===== config.mk =====
export PLATFORM = ihp-sg13g2
export DESIGN_NAME = fetch_stage_flat
export DESIGN_NICKNAME = d
export VERILOG_FILES = /design/src/rtl/fetch_stage_if.sv /design/src/rtl/fetch_stage.sv /design/src/flat_wrapper.sv
export SDC_FILE = /design/constraint.sdc
export NUM_CORES = 1
export LEC_CHECK = 0
export BUFFER_PORTS_ARGS = -buffer_cell sg13g2_buf_2
export CAP_MARGIN = 5
export CORE_ASPECT_RATIO = 0.6
export CORE_MARGIN = 24
export CORE_UTILIZATION = 30
export DETAILED_ROUTE_END_ITERATION = 8
export GPL_ROUTABILITY_DRIVEN = 0
export SLEW_MARGIN = 20
export SYNTH_ARGS = -nofsm -noshare
export SYNTH_HDL_FRONTEND = slang
export SYNTH_SLANG_ARGS = --single-unit

===== constraint.sdc =====
create_clock -name clk_i -period 6.65 [get_ports clk_i]
set_input_delay 0 -clock clk_i [delete_from_list [all_inputs] [get_ports clk_i]]
set_output_delay 0 -clock clk_i [all_outputs]
set_load 0.05 [all_outputs]

===== src/rtl/fetch_stage_if.sv =====
// Instruction-memory fetch port: one outstanding word request, completed by ack.
interface fetch_stage_if;
    logic        req;
    logic [31:0] addr;
    logic        ack;
    logic [31:0] rdata;

    modport master (
        output req,
        output addr,
        input  ack,
        input  rdata
    );

    modport slave (
        input  req,
        input  addr,
        output ack,
        output rdata
    );
endinterface


===== src/rtl/fetch_stage.sv =====
// Instruction-fetch stage: PC, req/ack word fetch, one-entry stall buffer and
// branch/jump redirect with drain of an in-flight request.
module fetch_stage #(
    parameter logic [31:0] RESET_PC = 32'h0000_0000
) (
    input  logic          clk_i,
    input  logic          rst_i,
    fetch_stage_if.master imem,
    input  logic          stall_i,
    input  logic          redirect_i,
    input  logic [31:0]   redirect_pc_i,
    output logic [31:0]   instr_o,
    output logic [31:0]   pc_plus4_o,
    output logic          instr_valid_o
);

    typedef enum logic [1:0] {
        S_IDLE   = 2'd0,
        S_FETCH  = 2'd1,
        S_BUFFER = 2'd2,
        S_DRAIN  = 2'd3
    } state_t;

    state_t      state_q;
    logic [31:0] pc_q;
    logic        req_q;
    logic [31:0] addr_q;
    logic [31:0] instr_q;
    logic [31:0] pc_plus4_q;
    logic        instr_valid_q;
    logic [31:0] buf_q;
    logic [31:0] buf_addr_q;

    logic        loadable_s;
    logic [31:0] target_s;
    logic [31:0] pc_inc_s;

    assign loadable_s = !instr_valid_q || !stall_i;
    assign target_s   = redirect_pc_i & 32'hFFFF_FFFC;
    assign pc_inc_s   = pc_q + 32'd4;

    assign imem.req      = req_q;
    assign imem.addr     = addr_q;
    assign instr_o       = instr_q;
    assign pc_plus4_o    = pc_plus4_q;
    assign instr_valid_o = instr_valid_q;

    // Fetch FSM with PC, output register and stall buffer all updated together.
    always_ff @(posedge clk_i or posedge rst_i) begin
        if (rst_i) begin
            state_q       <= S_IDLE;
            pc_q          <= RESET_PC & 32'hFFFF_FFFC;
            req_q         <= 1'b0;
            addr_q        <= 32'd0;
            instr_q       <= 32'd0;
            pc_plus4_q    <= 32'd0;
            instr_valid_q <= 1'b0;
            buf_q         <= 32'd0;
            buf_addr_q    <= 32'd0;
        end else begin
            // Consumption by decode; any load below overrides this.
            if (instr_valid_q && !stall_i) begin
                instr_valid_q <= 1'b0;
            end else begin
                instr_valid_q <= instr_valid_q;
            end

            if (redirect_i) begin
                instr_valid_q <= 1'b0;
                pc_q          <= target_s;
                case (state_q)
                    S_FETCH, S_DRAIN: begin
                        if (imem.ack) begin
                            state_q <= S_FETCH;
                            req_q   <= 1'b1;
                            addr_q  <= target_s;
                        end else begin
                            state_q <= S_DRAIN;
                        end
                    end
                    S_IDLE, S_BUFFER: begin
                        state_q <= S_FETCH;
                        req_q   <= 1'b1;
                        addr_q  <= target_s;
                    end
                    default: begin
                        state_q <= S_IDLE;
                        req_q   <= 1'b0;
                    end
                endcase
            end else begin
                case (state_q)
                    S_IDLE: begin
                        state_q <= S_FETCH;
                        req_q   <= 1'b1;
                        addr_q  <= pc_q;
                    end
                    S_FETCH: begin
                        if (imem.ack && loadable_s) begin
                            instr_q       <= imem.rdata;
                            pc_plus4_q    <= addr_q + 32'd4;
                            instr_valid_q <= 1'b1;
                            pc_q          <= pc_inc_s;
                            addr_q        <= pc_inc_s;
                        end else if (imem.ack) begin
                            buf_q      <= imem.rdata;
                            buf_addr_q <= addr_q;
                            pc_q       <= pc_inc_s;
                            req_q      <= 1'b0;
                            state_q    <= S_BUFFER;
                        end else begin
                            state_q <= S_FETCH;
                        end
                    end
                    S_BUFFER: begin
                        if (!stall_i) begin
                            instr_q       <= buf_q;
                            pc_plus4_q    <= buf_addr_q + 32'd4;
                            instr_valid_q <= 1'b1;
                            state_q       <= S_FETCH;
                            req_q         <= 1'b1;
                            addr_q        <= pc_q;
                        end else begin
                            state_q <= S_BUFFER;
                        end
                    end
                    S_DRAIN: begin
                        // The acked word belongs to the abandoned path.
                        if (imem.ack) begin
                            state_q <= S_FETCH;
                            req_q   <= 1'b1;
                            addr_q  <= pc_q;
                        end else begin
                            state_q <= S_DRAIN;
                        end
                    end
                    default: begin
                        state_q <= S_IDLE;
                        req_q   <= 1'b0;
                    end
                endcase
            end
        end
    end

endmodule


===== src/flat_wrapper.sv =====
// flat-port wrapper written by rule: the top's interface ports become plain ports
module fetch_stage_flat 
#(
    parameter logic [31:0] RESET_PC = 32'h0000_0000
)
  (clk_i, rst_i, stall_i, redirect_i, redirect_pc_i, instr_o, pc_plus4_o, instr_valid_o, imem_req, imem_addr, imem_ack, imem_rdata);
  fetch_stage_if imem_i ();
  input  logic clk_i;
  input  logic rst_i;
  input  logic stall_i;
  input  logic redirect_i;
  input  logic [31:0] redirect_pc_i;
  output logic [31:0] instr_o;
  output logic [31:0] pc_plus4_o;
  output logic instr_valid_o;
  output wire logic [$bits(imem_i.req)-1:0] imem_req;
  output wire logic [$bits(imem_i.addr)-1:0] imem_addr;
  input wire logic [$bits(imem_i.ack)-1:0] imem_ack;
  input wire logic [$bits(imem_i.rdata)-1:0] imem_rdata;
  assign imem_req = imem_i.req;
  assign imem_addr = imem_i.addr;
  assign imem_i.ack = imem_ack;
  assign imem_i.rdata = imem_rdata;
  fetch_stage #(.RESET_PC(RESET_PC)) u_core (.clk_i(clk_i), .rst_i(rst_i), .imem(imem_i), .stall_i(stall_i), .redirect_i(redirect_i), .redirect_pc_i(redirect_pc_i), .instr_o(instr_o), .pc_plus4_o(pc_plus4_o), .instr_valid_o(instr_valid_o));
endmodule

==> metrics.md, run 1 <==
| Metric | Value |
|---|---|
| Syn_nets | 1,035 |
| Hold Vio Cnt, Final | 0 |
| CTS sink cnt | about 190 |
| Mean Syn Cell Area | ~19 um^2 |
| IO Pins | 167 |
| # Post-CTS Setup Buffers | 0 |
| Setup CP Type | reg -> reg |
| Metal3 usage | between 10% and 20% |
| #FFs+latches synth | ~190 |
| Cts bufs inserted | a little under 50 |
| Ys flop type | dfrbpq_1 |
| Vias in the first global route | 8,326 |
| HPWL Detailed | between 30,000 and 40,000 um |
| Skew-Pair Late Insertion Delay | a little under 0.3 ns |
| Crit path arrival time | approximately 2.8 ns |
| Distinct cell type count after synthesis | 32 |
| Gr usage total | ~6.1% |
| Initial Util | between 30% and 40% |
| Worst Path Max Fanout | 8 |
| Largest net degree at the start of global routing | 17 |
| Register area share after synthesis | around 50% |
| Area leader, netlist | dfrbpq_1 |
| Core Area | ~0.059 mm^2 |
| Mapped Cells | between 900 and 1,000 |
| Fin crit share | roughly two fifths |
| Setup tns final | 0 ns |
| Antenna-violating nets left | 0 |
| Well Taps | 0 |
| DR iter-0 viols | about 380 |
| Placed cell areas | between 0.015 and 0.02 mm^2 |
| First-pass GRT wire length | 61,600 um |
| Register area | about 0.0094 mm^2 |
| Final WL | just over 40,000 um |
| Crit path buffers/inverters | 5 |
| Fin util | 39.0% |
| Setup repair after global routing missed its margin | no |
| Lkg Pwr | between 2 and 2.5 uW |
| Tightest Pin Transition | about 0.56 ns |
| Die footprint | ~0.09 mm^2 |
| H-tree depth | 5 |
| Skew final | about 0.0067 ns |
| Min Tclk post-route | 2.58 ns |
| CTS root buf | buf_16 |
| VDD IR max | between 1 and 1.5 mV |
| Setup violators final | 0 |
| DR WL/cell | around 32 um |
| Die Span Y | between 200 and 250 um |
| Post-placement setup slack | about 4 ns |
| Row Count | between 40 and 50 |
| Area contributors post-synth | dfrbpq_1 51%, mux2_1 17%, nand2_1 4.3%, xnor2_1 3.7%, o21ai_1 3.5% |
| Clk slew on worst S/H paths | 0.02 ns |
| Hold/Removal Path Class | in -> reg |
| Remaining DRCs | 0 |
| Critical Path End Type | register |
| CP cell instances | buf_1 > nor2b_1 > nand2_1 > nor3_1 > buf_1 > buf_1 > buf_1 > buf_1 > mux2_1 |
| Family with the most delay on the worst path | buffers and inverters |
| Worst setup margin | approximately 4.1 ns |
| Area added between synthesis and finish | 25.9% |
| Required @ worst endpoint | 6.82 ns |
| N_diodes | 0 |
| Initial antenna violation count | 0 |
| IO buf count | between 150 and 200 |
| # fillers | between 3,000 and 4,000 |
| Share of cells above drive strength 1 | approximately 17% |
| Clk buf depth | 3 |
| Metal4 GRT Util | 0% |
| Multi-input gate area | 0.00804 mm^2 |
| Most common cell on crit path | buf_1 |
| Count of pins over their slew limit | 0 |
| CTS tree | built |
| Pwr Density | roughly 180 mW/mm^2 |
| Crit path largest cell delay | approximately 0.42 ns |
| Total grt overflow | 0 |
| Via count | 7,613 |
| CP startpoint kind | register |
| Syn. warnings | 1 |
| Die width | 366 um |
| Max-fanout violation count | 1 |
| Final instance area | ~0.023 mm^2 |
| Crit path max-delay cell type | nor3_1 |
| Post-synth top area share | between 50% and 60% |
| Max-Cap Viols | 0 |
| Vias/cell | 6.07 |
| Violated checks | fanout limit |
| Status | finished with violations |
| First-pass iteration count of the detailed router | 4 |
| Metal2 usage | 14.4% |
| Busiest layer in global routing | Metal2 |
| Worst slew margin | between 70 and 80% |
| Layout Nets | ~1,300 |
| F_max | slightly below 400 MHz |
| Netlist Area Pre-Place | approximately 0.018 mm^2 |
## area by class of cell
| class | count | area share (%) |
|---|---|---|
| flip-flops and latches | 191 | 40.8 |
| inverters | 21 | 0.498 |
| clock inverters | 1 | 0.0237 |
| multi-input cells | 671 | 35.1 |
| repair buffers | 321 | 13.9 |
| clock buffers | 49 | 9.69 |
## cell families after synthesis
family / Yosys count / share of synthesized area (%)
buf+inv: 104 / 4.54
mux: 167 / 16.6
flops: 191 / 51.3
simple gates: 286 / 13.4
compound gates: 131 / 7.18
xor+xnor: 87 / 6.93
## through the flow
stage,cells,total power [uW],hold slack [ns]
6_report,1254,4130,0.0441
5_1_grt,1254,4280,0.0353
4_1_cts,1254,4170,0.00161
3_5_place_dp,1141,2640,0.188
3_3_place_gp,1141,2630,0.189
2_1_floorplan,966,2430,0.107
## metal layers
layer   share of wire (%)  wire length [um]
Metal2                 53             21700
Metal3                 45             18500
Metal4                1.2               485
Metal5                  0                 0
## placed cells by master (no fill, tap or decap), drive strengths merged
cell and n:
and2 17, nor2b 4, a22oi 7, nand3 24, and4 3, nand3b 3
xnor2 47, nand2 107, a21oi 30, or2 6, o21ai 71, inv 22
or4 3, and3 4, a221oi 13, a21o 10, mux2 167, nor2 65
nand2b 13, xor2 40, dlygate4sd3 63, dfrbpq 191, buf 307, nor4 7
nand4 19, nor3 11
## power breakdown
group	internal, uW	total (uW)	switching [uW]
Sequential	1860	1980	120
Clock	1070	1490	422
Combinational	258	663	405
## sequential cells by signal, summed over array words and instances, names as in the netlist
name                  cells
u_core.pc_q              30
u_core.instr_valid_o      1
u_core.buf_q             32
u_core.instr_o           32
u_core.imem.req           1
u_core.imem.addr         31
u_core.state_q            2
u_core.buf_addr_q        31
u_core.pc_plus4_o        31
## what timing repair did
item,CTS,global route
hold endpoints to repair,125,0
resized for setup,0,0
hold buffers,63,0
## tightest hold or removal path: stages
cell	delay [ns]
buf_2	0.09
o21ai_1	0.07
a22oi_1	0.09
inv_1	0.04
## Yosys cell counts, types with 10 or more instances
library cell  instances
a221oi_1             13
mux2_1              167
nand3_1              24
and2_1               17
nand2b_1             12
nor2_1               65
a21oi_1              30
buf_1                73
a21o_1               10
nand2_1             107
inv_1                21
nand4_1              19
o21ai_1              71
xnor2_1              47
xor2_1               40
dfrbpq_1            191
## path summary, 6_finish.rpt
path	start	endpoint	slack [ns]	depth (start not counted)
min in group asynchronous	rst_i	u_core.instr_o[7]	0.37	3
min reg2reg	u_core.pc_plus4_o[7]	u_core.pc_plus4_o[7]	0.28	2
min	imem_ack	u_core.state_q[1]	0.04	4
max reg2reg	u_core.state_q[0]	u_core.buf_q[25]	4.07	9
max	u_core.state_q[0]	u_core.buf_q[25]	4.07	9
max in group asynchronous	rst_i	u_core.pc_plus4_o[21]	4.97	8
(Power assumes the default switching activity.)
==> run 2: changes to the inputs <==
clock period = 2.34 ns   (was 6.65 ns; I/O delays follow)
==> metrics.md, run 2 (same netlist as run 1, synthesis figures left out) <==
| Metric | Value |
|---|---|
| Status | finished with violations |
| Violated checks | fanout limit |
| Vias/cell | 6.04 (-0.43%) |
| H-tree depth | 5 (unchanged) |
| CTS-repair resized insts | 0 (unchanged) |
| DR WL/cell | 32.5 um (about the same) |
| Crit path arrival time | 2.10 ns (-0.65 ns) |
| Vias in the first global route | 8,501 (+2.1%) |
| CTS tree | built |
| Remaining DRCs | 0 (unchanged) |
| Skew final | 0.0105 ns (+0.00382 ns) |
| Row Count | 49 (unchanged) |
| Hold/Removal Path Class | in -> reg |
| F_max | 515 MHz (+33%) |
| Max-Cap Viols | 0 (unchanged) |
| Count of pins over their slew limit | 0 (unchanged) |
| Worst Path Max Fanout | 8 (unchanged) |
| Gr usage total | 6.23% (+0.11 points) |
| Cts bufs inserted | 49 (unchanged) |
| Share of cells above drive strength 1 | 18.3% (+0.87 points) |
| Largest net degree at the start of global routing | 17 (unchanged) |
| VDD IR max | 6.01 mV (+410%) |
| Required @ worst endpoint | 2.49 ns (-4.33 ns) |
| Final WL | 41,200 um (+1.3%) |
| CTS root buf | buf_16 |
| First-pass GRT wire length | 62,900 um (+2.1%) |
| Max-fanout violation count | 1 (unchanged) |
| Register area | 0.00936 mm^2 (unchanged) |
| Crit path largest cell delay | 0.26 ns (-0.16 ns) |
| N_diodes | 0 (unchanged) |
| Placed cell areas | 0.0199 mm^2 (+0.93%) |
| Most common library cell in the layout ignoring fill and taps | dfrbpq_1 |
| # fillers | 3,585 (+1.1%) |
| Multi-input gate area | 0.00804 mm^2 (unchanged) |
| CTS sink cnt | 191 (unchanged) |
| CP cell instances | nand2b_2 > buf_1 > mux2_1 > nor4_2 > buf_1 > nand4_1 > nor2_1 > xnor2_1 > o21ai_1 |
| Fin crit share | 83.0% (+44 points) |
| Pwr Density | 509 mW/mm^2 (+180%) |
| Setup violators final | 0 (unchanged) |
| Min Tclk post-route | 1.94 ns (-0.634 ns) |
| Layout Nets | 1,341 (+1.3%) |
| Hold Vio Cnt, Final | 0 (unchanged) |
| First-pass iteration count of the detailed router | 6 (+2) |
| DR iter-0 viols | 447 (+17%) |
| Critical Path End Type | register |
| Most common cell on crit path | buf_1 |
| IO buf count | 164 (unchanged) |
| Die Span Y | 239 um (unchanged) |
| Metal3 Wirelength | 18,600 um (+0.29%) |
| Initial Util | 31.0% (unchanged) |
| Tightest Pin Transition | 0.435 ns (-0.130 ns) |
| Setup repair after global routing missed its margin | no |
| Final instance area | 0.0231 mm^2 (+0.87%) |
| HPWL Detailed | 32,400 um (+1.1%) |
| Metal4 wire length | 324 um (-33%) |
| Clk buf depth | 3 (unchanged) |
| Area added between synthesis and finish | 27.0% |
| Via count | 7,683 (+0.92%) |
| Setup CP Type | reg -> reg |
| # Post-CTS Setup Buffers | 0 (unchanged) |
| Commonest non-fill, non-tap cells in the layout | 191 x dfrbpq_1, 171 x buf_2, 167 x mux2_1 |
| CP startpoint kind | register |
| Metal2 wire length | 22,400 um (+2.9%) |
| IO Pins | 167 (unchanged) |
| Core Area | 0.0589 mm^2 (unchanged) |
| Die footprint | 0.0875 mm^2 (unchanged) |
| Antenna-violating nets left | 0 (unchanged) |
| Well Taps | 0 (unchanged) |
| Initial antenna violation count | 0 (unchanged) |
| Total grt overflow | 0 (unchanged) |
| Skew-Pair Late Insertion Delay | 0.30 ns (about the same) |
| Crit path max-delay cell type | nor4_2 |
| Worst slew margin | 82.7% (+5.2 points) |
| Clk slew on worst S/H paths | 0.02 ns (about the same) |
| Die width | 366 um (unchanged) |
| Lkg Pwr | 2.41 uW (-0.64%) |
| Setup tns final | 0 ns (unchanged) |
| Hold buffers post-CTS | 64 (+1.6%) |
## run 2: path summary, 6_finish.rpt
| check | start | end | slack, ns | cells after the start |
|---|---|---|---|---|
| hold reg to reg | u_core.pc_plus4_o[9] | u_core.pc_plus4_o[9] | 0.28 | 2 |
| setup / recovery | u_core.state_q[1] | u_core.pc_plus4_o[27] | 0.40 | 9 |
| max in group asynchronous | rst_i | u_core.pc_plus4_o[17] | 1.23 | 7 |
| setup reg to reg | u_core.state_q[1] | u_core.pc_plus4_o[27] | 0.40 | 9 |
| min in group asynchronous | rst_i | u_core.buf_q[7] | 0.36 | 3 |
| hold / removal | imem_ack | u_core.state_q[1] | 0.05 | 4 |
## run 2: power by group
part	switching [uW]	internal, uW
logic	1150	740
registers	342	5280
clock network	1220	3030
## run 2: routing by layer
| metal | part of all wire, % | track usage [%] | vias to the layer above |
|---|---|---|---|
| Metal1 | - | - | 4070 |
| Metal2 | 54 | 14.7 | 3516 |
| Metal3 | 45 | 10.6 | 95 |
| Metal4 | 0.79 | 0 | 2 |
| Metal5 | 0.0097 | 0 | - |
## run 2: layout make-up
type | count | share of cell area (%)
Clock buffer | 49 | 9.61
Timing Repair Buffer | 338 | 14.7
Clock inverter | 1 | 0.0235
Inverter | 21 | 0.502
Multi-Input combinational cell | 671 | 34.8
Sequential cell | 191 | 40.4
## run 2: per-stage QoR
step	std cells	hold WS [ns]	worst slack (ns)	utilization, %	total power [uW]
after floorplan	966	0.107	0.486	-	6860
after global routing	1271	0.0576	0.174	39.3	12200
after detailed placement	1157	0.191	0.388	33.8	7520
after global placement	1157	0.185	0.415	33.8	7480
final	1271	0.0536	0.398	39.3	11800
after CTS	1271	0.0148	0.360	39.3	11900
## run 2: worst max-delay path: cells and delay by family (launching register included)
kind	cells	cell delay, ns
simple gates	4	0.79
mux	1	0.19
buf+inv	2	0.41
compound gates	1	0.10
xor+xnor	1	0.09
flops	1	0.22
==> run 3: changes to the inputs <==
clock period = 1.8 ns   (was 2.34 ns; I/O delays follow)
==> metrics.md, run 3 (same netlist as run 1, synthesis figures left out) <==
| Metric | Value |
|---|---|
| Status | finished with violations |
| Violated checks | fanout limit |
| Core Area | 0.0589 mm^2 (unchanged) |
| Die width | 366 um (unchanged) |
| DR iter-0 viols | 414 (-7.4%) |
| Die footprint | 0.0875 mm^2 (unchanged) |
| Count of pins over their slew limit | 0 (unchanged) |
| Crit path largest cell delay | 0.20 ns (-0.06 ns) |
| Row Count | 49 (unchanged) |
| Family with the most delay on the worst path | simple AND/OR/NAND/NOR gates |
| Pwr Density | 653 mW/mm^2 (+28%) |
| CTS root buf | buf_16 |
| Layout Nets | 1,373 (+2.4%) |
| N_diodes | 0 (unchanged) |
| Vias in the first global route | 8,729 (+2.7%) |
| VDD IR max | 8.30 mV (+38%) |
| Share of cells above drive strength 1 | 19.9% (+1.5 points) |
| Critical Path End Type | register |
| Commonest non-fill, non-tap cells in the layout | 190 x dfrbpq_1, 187 x buf_2, 165 x mux2_1 |
| Fin crit share | 93.9% (+11 points) |
| HPWL Detailed | 33,100 um (+2.1%) |
| Final instance area | 0.0235 mm^2 (+1.5%) |
| Hold Vio Cnt, Final | 0 (unchanged) |
| Setup tns final | 0 ns (unchanged) |
| Initial Util | 31.0% (unchanged) |
| Metal3 usage | 10.8% (+0.19 points) |
| CP cell instances | nand2b_2 > buf_4 > mux2_2 > nor3_2 > buf_8 > buf_4 > nand3_1 > buf_1 > nor4_1 > xnor2_1 > o21ai_1 |
| Worst Path Max Fanout | 8 (unchanged) |
| CTS sink cnt | 191 (unchanged) |
| DR WL/cell | 32.3 um (-0.57%) |
| Area added between synthesis and finish | 28.9% |
| Lkg Pwr | 2.39 uW (-0.86%) |
| Vias/cell | 5.96 (-1.3%) |
| Most common cell on crit path | buf_4 |
| IO Pins | 167 (unchanged) |
| Crit path arrival time | 1.86 ns (-0.24 ns) |
| Max-fanout violation count | 1 (unchanged) |
| Hold/Removal Path Class | in -> async |
| Final WL | 42,000 um (+1.9%) |
| Finished Layout Cells | 1,303 (+2.5%) |
| Busiest layer in global routing | Metal2 |
| Clk slew on worst S/H paths | 0.02 ns (about the same) |
| Min Tclk post-route | 1.69 ns (-0.251 ns) |
| Total grt overflow | 0 (unchanged) |
| First-pass GRT wire length | 63,800 um (+1.3%) |
| Clk buf depth | 3 (unchanged) |
| IO buf count | 164 (unchanged) |
| Placed cell areas | 0.0202 mm^2 (+1.5%) |
| Required @ worst endpoint | 1.97 ns (-0.52 ns) |
| Metal2 usage | 14.9% (+0.17 points) |
| CP startpoint kind | register |
| Via count | 7,771 (+1.1%) |
| Crit path max-delay cell type | mux2_2 |
| Gr usage total | 6.32% (+0.090 points) |
| F_max | 591 MHz (+15%) |
| Placed insts | 1,185 (+2.4%) |
| Crit path buffers/inverters | 4 (+2) |
| Setup repair after global routing missed its margin | yes |
| First-pass iteration count of the detailed router | 4 (-2) |
| Metal4 GRT Util | 0% (unchanged) |
| Die Span Y | 239 um (unchanged) |
| Cts bufs inserted | 49 (unchanged) |
| Largest net degree at the start of global routing | 17 (unchanged) |
| Skew-Pair Late Insertion Delay | 0.30 ns (about the same) |
| CTS tree | built |
| Remaining DRCs | 0 (unchanged) |
| H-tree depth | 5 (unchanged) |
| Setup violators final | 0 (unchanged) |
| Setup CP Type | reg -> reg |
| Well Taps | 0 (unchanged) |
| Max-Cap Viols | 0 (unchanged) |
| Initial antenna violation count | 0 (unchanged) |
| Antenna-violating nets left | 0 (unchanged) |
| Tightest Pin Transition | 0.517 ns (+0.0826 ns) |
| Most common library cell in the layout ignoring fill and taps | dfrbpq_1 |
| Worst slew margin | 79.4% (-3.3 points) |
| Skew final | 0.00861 ns (-0.00191 ns) |
## run 3: cell types whose count changed in the layout (fill, tap and decap cells not counted), sizes merged
cell         delta
buf            +34
dlygate4sd3     -2
## run 3: worst reg2reg max path, delay by kind of cell, from the launching register on
kind	cells	stage delay, ns
compound gates	1	0.06
xor+xnor	1	0.14
buf+inv	4	0.44
flops	1	0.18
mux	1	0.20
simple gates	4	0.53
## run 3: cell type report
class                           count  area, um^2
Fill cell                        3581       35400
Clock buffer                       49        2220
Sequential cell                   191        9360
Multi-Input combinational cell    671        8050
Timing Repair Buffer              370        3740
Inverter                           21         120
Clock inverter                      1        5.44
## run 3: stage by stage
stage | power [uW] | setup slack (ns) | utilization (%) | hold WS, ns
2_1_floorplan | 8910 | 0.0706 | - | 0.107
3_3_place_gp | 9780 | 0.122 | 34.3 | 0.188
3_5_place_dp | 9820 | 0.0858 | 34.3 | 0.194
4_1_cts | 15500 | 0.0419 | 39.8 | 0.0260
5_1_grt | 15900 | 0.00416 | 39.9 | 0.0467
6_report | 15300 | 0.109 | 39.9 | 0.0624
## run 3: per-layer routing
layer,up-vias,routed length [um]
Metal4,2,495
Metal3,91,19000
Metal2,3543,22500
Metal5,-,1
Metal1,4135,-
## run 3: worst paths after layout
path	start	cells after the start	slack (ns)	to
worst max-delay path	u_core.state_q[0]	11	0.11	u_core.pc_plus4_o[31]
worst min-delay path	rst_i	3	0.06	u_core.instr_o[10]
worst max register to register	u_core.state_q[0]	11	0.11	u_core.pc_plus4_o[31]
worst min register to register	u_core.pc_plus4_o[9]	2	0.28	u_core.pc_plus4_o[9]
max in group asynchronous	rst_i	5	1.19	u_core.pc_plus4_o[24]
min in group clk_i	stall_i	4	0.08	u_core.state_q[0]
## run 3: power by group
group	internal, uW	total (uW)	switching [uW]
clock network	3940	5530	1580
registers	6870	7280	414
logic	989	2540	1550
total	11800	15300	3540
## run 3: repair_timing
action                     4_1_cts  5_1_grt
resized for setup                0       10
setup buffers                    0        6
hold endpoints to repair       123        0
hold buffers                    62        0
setup endpoints to repair        0       11
